### src/rtl/f1_reaction_timer.sv
// F1 start-light reaction timer: detects lights-out, counts ticks to the trigger press, flags false starts.
// Outputs decode from the state register (visible the cycle after the deciding edge); no backpressure; F1_BEST_TIME_EN adds best_time.
module f1_reaction_timer #(
  parameter int CNT_WIDTH = 16
) (
  input  logic                 clk,
  input  logic                 rst,
  input  logic [7:0]           lights_in,
  input  logic                 trigger,
  input  logic                 tick,
  output logic [CNT_WIDTH-1:0] react_time,
  output logic                 valid,
  output logic                 false_start,
  output logic                 busy
`ifdef F1_BEST_TIME_EN
  ,
  output logic [CNT_WIDTH-1:0] best_time
`endif
);

  typedef enum logic [2:0] {
    IDLE   = 3'd0,
    ARMED  = 3'd1,
    ALL_ON = 3'd2,
    TIMING = 3'd3,
    DONE   = 3'd4,
    FOUL   = 3'd5
  } state_t;

  localparam logic [CNT_WIDTH-1:0] CNT_MAX = '1;
  localparam logic [CNT_WIDTH-1:0] CNT_ONE = CNT_WIDTH'(1);

  state_t               state;
  state_t               state_nxt;
  logic [CNT_WIDTH-1:0] counter;
  logic [CNT_WIDTH-1:0] counter_nxt;
  logic                 trig_q;
  logic                 press;
  logic                 capture;

  // A held button yields exactly one press on its rising edge.
  assign press = trigger & ~trig_q;

  always_ff @(posedge clk) begin
    if (rst) begin
      state      <= IDLE;
      counter    <= '0;
      react_time <= '0;
      trig_q     <= 1'b0;
    end else begin
      state   <= state_nxt;
      counter <= counter_nxt;
      trig_q  <= trigger;
      if (capture) begin
        react_time <= counter;
      end
    end
  end

  always_comb begin
    state_nxt   = state;
    counter_nxt = counter;
    capture     = 1'b0;
    valid       = 1'b0;
    false_start = 1'b0;
    busy        = 1'b0;
    case (state)
      IDLE: begin
        if (lights_in != 8'h00) state_nxt = ARMED;
      end
      ARMED: begin
        busy = 1'b1;
        if (press)                   state_nxt = FOUL;
        else if (lights_in == 8'hFF) state_nxt = ALL_ON;
        else if (lights_in == 8'h00) state_nxt = IDLE;
      end
      ALL_ON: begin
        busy = 1'b1;
        // Press wins over a simultaneous lights-out.
        if (press) begin
          state_nxt = FOUL;
        end else if (lights_in == 8'h00) begin
          state_nxt   = TIMING;
          counter_nxt = '0;
        end
      end
      TIMING: begin
        busy = 1'b1;
        if (press) begin
          state_nxt = DONE;
          capture   = 1'b1;
        end else if (tick && (counter != CNT_MAX)) begin
          counter_nxt = counter + CNT_ONE;
        end
      end
      DONE: begin
        valid = 1'b1;
        if (lights_in != 8'h00) state_nxt = ARMED;
      end
      FOUL: begin
        false_start = 1'b1;
        if ((lights_in == 8'h00) && !trigger) state_nxt = IDLE;
      end
      default: state_nxt = IDLE;
    endcase
  end

`ifdef F1_BEST_TIME_EN
  always_ff @(posedge clk) begin
    if (rst) begin
      best_time <= '1;
    end else if (capture && (counter < best_time)) begin
      best_time <= counter;
    end
  end
`endif

endmodule

### config.mk
export PLATFORM = ihp-sg13g2
export DESIGN_NAME = f1_reaction_timer
export DESIGN_NICKNAME = d
export VERILOG_FILES = /design/src/rtl/f1_reaction_timer.sv
export SDC_FILE = /design/constraint.sdc
export NUM_CORES = 1
export LEC_CHECK = 0
export BUFFER_PORTS_ARGS = -buffer_cell sg13g2_buf_2
export CORE_UTILIZATION = 45
export DETAILED_ROUTE_END_ITERATION = 8
export HOLD_SLACK_MARGIN = 0.03
export PLACE_DENSITY = 0.71
export SYNTH_ARGS = -nofsm -noshare
export SYNTH_HDL_FRONTEND = slang
export SYNTH_SLANG_ARGS = --single-unit
### constraint.sdc
create_clock -name clk -period 1.6 [get_ports clk]
set_input_delay 0.32 -clock clk [delete_from_list [all_inputs] [get_ports clk]]
set_output_delay 0.32 -clock clk [all_outputs]
set_load 0.02 [all_outputs]
==> tab_implementation.tex <==
\begin{tabular}{lr}
\hline
Metric & Value \\
\hline
\multicolumn{2}{l}{\textbf{Critical path}} \\
\quad Setup slack, reg-to-reg & around 280 ps \\
\quad Startpoint type of the worst setup path & flop \\
\quad Worst path arrival time & roughly 1400 ps \\
\quad Worst flop-to-flop path endpoint & counter[7] \\
\quad Critical setup path kind & flop to flop \\
\quad Count of cells along the worst register-to-register path & 6 \\
\quad Element type at the critical path end & flop \\
\quad Reg-to-Reg Start & counter[3] \\
\quad Max FO, Critical Path & 7 \\
\quad Endpoint required time on the critical path & 1690 ps \\
\quad Critical Path Source & counter[3] \\
\multicolumn{2}{l}{\textbf{Clock tree}} \\
\quad Clock input transition at the sequential cells of the worst setup and hold paths & 40 ps \\
\quad CTS tree & done \\
\quad Insertion delay of the later-clocked pin in the worst-skew pair & about 230 ps \\
\quad Number of buffers inserted by hold repair at cts & 0 \\
\quad Post-CTS setup-driven buffer insertion count & 0 \\
\quad TritonCTS Buffers & 9 \\
\quad H-tree depth & 3 \\
\quad CTS Sinks & 36 \\
\quad Post-cts sizing count & 0 \\
\quad Clock root cell & sg13g2\_buf\_4 \\
\quad Bufs on Longest Clock Path & 2 \\
\multicolumn{2}{l}{\textbf{Routing}} \\
\quad Residual antenna-violating net count after detailed routing & 0 \\
\quad Metal3 wire length & around 3200 um \\
\quad WL per Instance & 20.7 um \\
\quad Count of TritonRoute iterations in the first routing pass & 4 \\
\quad Metal4 wire len & 403 um \\
\quad Metal2 wire length & 3420 um \\
\quad Count of vias placed by the detailed router & $\sim$2000 \\
\quad Initial DRC count & $\sim$140 \\
\quad Final WL & around 7000 um \\
\quad Number of DRC violations after detailed routing & 0 \\
\quad Via-per-instance ratio & approximately 6 \\
\multicolumn{2}{l}{\textbf{STA}} \\
\quad Max-fanout violation count & 0 \\
\quad Max Clock Freq & approximately 0.76 GHz \\
\quad Worst-Margin Slew & around 290 ps \\
\quad Tcrit/Tclk final & 0.827 \\
\quad Count of final max-slew check failures & 0 \\
\quad Post-Route Skew & around 7.2 ps \\
\quad Final hold viol count & 0 \\
\quad Setup repair after global routing missed its margin & no \\
\quad Final sum of negative setup slack & 0 ps \\
\quad Worst rel slew slack & 0.886 \\
\quad Final worst path period need & between 1000 and 1500 ps \\
\quad Setup violators final & 0 \\
\multicolumn{2}{l}{\textbf{Power and ir drop}} \\
\quad Power after layout & around 1.8 mW \\
\quad Static leakage & around 220 nW \\
\quad VDD IR-drop max & about 0.0037 V \\
\quad Pwr Density & 396 nW/um2 \\
\multicolumn{2}{l}{\textbf{Placement}} \\
\quad Cell count after placement & between 300 and 400 \\
\quad Number of port buffers & 30 \\
\quad Post-DP HPWL & between 5000 and 6000 um \\
\quad Area after DPL & $\sim$4300 um2 \\
\quad Gpl congestion & 0.528 \\
\multicolumn{2}{l}{\textbf{Yosys}} \\
\quad Fraction of the yosys area taken by sequential cells & 0.469 \\
\quad Multiplexer fraction of the synthesized cell area & 0 \\
\quad Main combinational cell family by area after synthesis & simple AND/OR/NAND/NOR gates \\
\quad Top area cells in the synthesized netlist & sg13g2\_dfrbpq\_1, sg13g2\_a21oi\_1, sg13g2\_nand2\_1, sg13g2\_o21ai\_1, sg13g2\_nand4\_1 \\
\quad Average cell area after synthesis & about 15 um2 \\
\quad Post-synthesis sequential element count & 36 \\
\quad Predominant post-synthesis flop cell & sg13g2\_dfrbpq\_1 \\
\quad Post-Synthesis Cells & 251 \\
\quad Proportion of netlist area held by the largest area contributor & 0.469 \\
\quad Synthesized-area fraction occupied by and/or/nand/nor cells & 0.297 \\
\quad Count of different cell masters after synthesis & 31 \\
\quad Ys Warns & 1 \\
\quad Cell area after synthesis & 3760 um2 \\
\quad XOR/XNOR Fraction of Synth Area & 0 \\
\quad Synthesized-area fraction occupied by ao, oa, aoi and oai cells & 0.171 \\
\quad Top cell type by total area after synthesis & sg13g2\_dfrbpq\_1 \\
\multicolumn{2}{l}{\textbf{Global routing}} \\
\quad Overall fraction of global-route tracks in use & 0.0642 \\
\quad Vias in the first global route & 2009 \\
\quad Global-route wire length before repair & 11600 um \\
\quad GRT overflow & 0 \\
\quad Pin count of the biggest net entering global routing & 9 \\
\quad Initial antenna violation count & 0 \\
\multicolumn{2}{l}{\textbf{Min path}} \\
\quad Cell count of the worst hold path & 2 \\
\quad Worst min-delay path endpoint & state[2] \\
\quad Hold path startpoint & rst \\
\quad Min-Delay Path Class & input port to flop \\
\multicolumn{2}{l}{\textbf{Layout}} \\
\quad Area occupied by multi-input gates & about 1800 um2 \\
\quad Area growth syn-to-layout & 18.2\% \\
\quad Register cell area after layout & $\sim$1800 um2 \\
\quad Filler Cells Inserted & roughly 460 \\
\quad Fin nets & 349 \\
\quad Final Instance Count excl. Fillers & approximately 340 \\
\quad Count of inserted antenna diode cells & 0 \\
\quad Non-Filler Cell Area, Final & 4450 um2 \\
\quad Share of final-layout standard cells stronger than drive strength 1 & 0.136 \\
\multicolumn{2}{l}{\textbf{Die}} \\
\quad Horizontal die dimension & 126 um \\
\quad Placement row count & 23 \\
\quad Y dimension of the die & 126 um \\
\quad Standard cell core area & just under 8000 um2 \\
\quad Starting Density & 0.477 \\
\quad DIE AREA & between 15000 and 20000 um2 \\
\quad Taps Inserted & 0 \\
\quad \# IOs & 31 \\
\multicolumn{2}{l}{\textbf{Job}} \\
\quad \# Max-Cap Violations & 0 \\
\multicolumn{2}{l}{\textbf{Run status}} \\
\quad Status & completed \\
\hline
\end{tabular}
==> layout by cell type (no fill, tap or decap), drive strengths merged, types with 3 or more instances in the layout <==
cell,count
nor4,4
nor2,14
a22oi,5
dfrbpq,36
a221oi,6
inv,18
nor2b,7
and4,6
nand4,10
tiehi,36
and3,3
a21oi,37
nor3,11
or2,3
buf,61
nand2b,3
and2,7
o21ai,17
or3,4
nand2,44
nand3,4
==> cells by family (layout without fill, tap and decap cells) <==
kind of cell,Yosys count,count (layout)
AOI/OAI and AO/OA,66,66
buffers and inverters,26,79
DFF,36,36
other,1,36
and+or+nand+nor,122,122
==> per-layer routing <==
metal,global-route usage,part of all wire
Metal5,0,0.0058
Metal4,0,0.057
Metal3,0.105,0.45
Metal2,0.159,0.49
==> metrics by stage <==
stage | utilization | hold WS (ps) | setup slack, ps
global route | 0.564 | 255 | 111
CTS | 0.564 | 254 | 275
floorplan | - | 292 | 408
detailed placement | 0.545 | 290 | 192
global placement | 0.545 | 286 | 234
finish | 0.564 | 257 | 277
==> critical path: stages, from the launching register on <==
cell,delay [ps]
sg13g2_dfrbpq_1,240
sg13g2_and4_2,250
sg13g2_nand4_1,140
sg13g2_a22oi_1,180
sg13g2_buf_1,210
sg13g2_nor3_1,80
sg13g2_nor3_1,100
==> state kept, by name, indices dropped and copies added (netlist names) <==
register	cells
trig_q	1
react_time	16
state	3
counter	16
==> power breakdown <==
part           internal (mW)  switching [mW]  total [mW]
registers               1.22         0.00491        1.23
logic                 0.0355          0.0665       0.102
clock network          0.213           0.214       0.428
total                   1.47           0.286        1.76
==> cells in the mapped netlist (2+ instances only) <==
cell type / number
sg13g2_and2_1: 7
sg13g2_nor2b_1: 7
sg13g2_o21ai_1: 17
sg13g2_buf_8: 3
sg13g2_a21oi_1: 37
sg13g2_and3_1: 3
sg13g2_nand4_1: 10
sg13g2_and4_1: 5
sg13g2_a22oi_1: 5
sg13g2_nor2_1: 12
sg13g2_or3_1: 4
sg13g2_nand3_1: 4
sg13g2_nor2_2: 2
sg13g2_dfrbpq_1: 36
sg13g2_nand2b_1: 3
sg13g2_nor4_1: 4
sg13g2_buf_2: 3
sg13g2_buf_1: 4
sg13g2_or2_1: 3
sg13g2_a221oi_1: 6
sg13g2_buf_4: 2
sg13g2_nand2_1: 43
sg13g2_inv_1: 14
sg13g2_nor3_1: 10
==> cell type report <==
type / count / share of cell area
multi-input combinational: 188 / 0.396
tie: 36 / 0.0588
inverter: 14 / 0.0171
clock inverter: 4 / 0.00490
timing repair buffer: 52 / 0.0975
sequential: 36 / 0.397
clock buffer: 9 / 0.0294
==> how the worst max path moves through the flow <==
stage                           endpoint  slack (ps)  cells past startpoint
after floorplan               counter[2]         410                      5
after global placement        counter[2]         230                      7
after detailed placement      counter[2]         190                      7
after CTS                 react_time[10]         280                      7
after global routing      react_time[10]         110                      7
final                         counter[7]         280                      6
No activity file was read; power rests on OpenSTA's default activity.
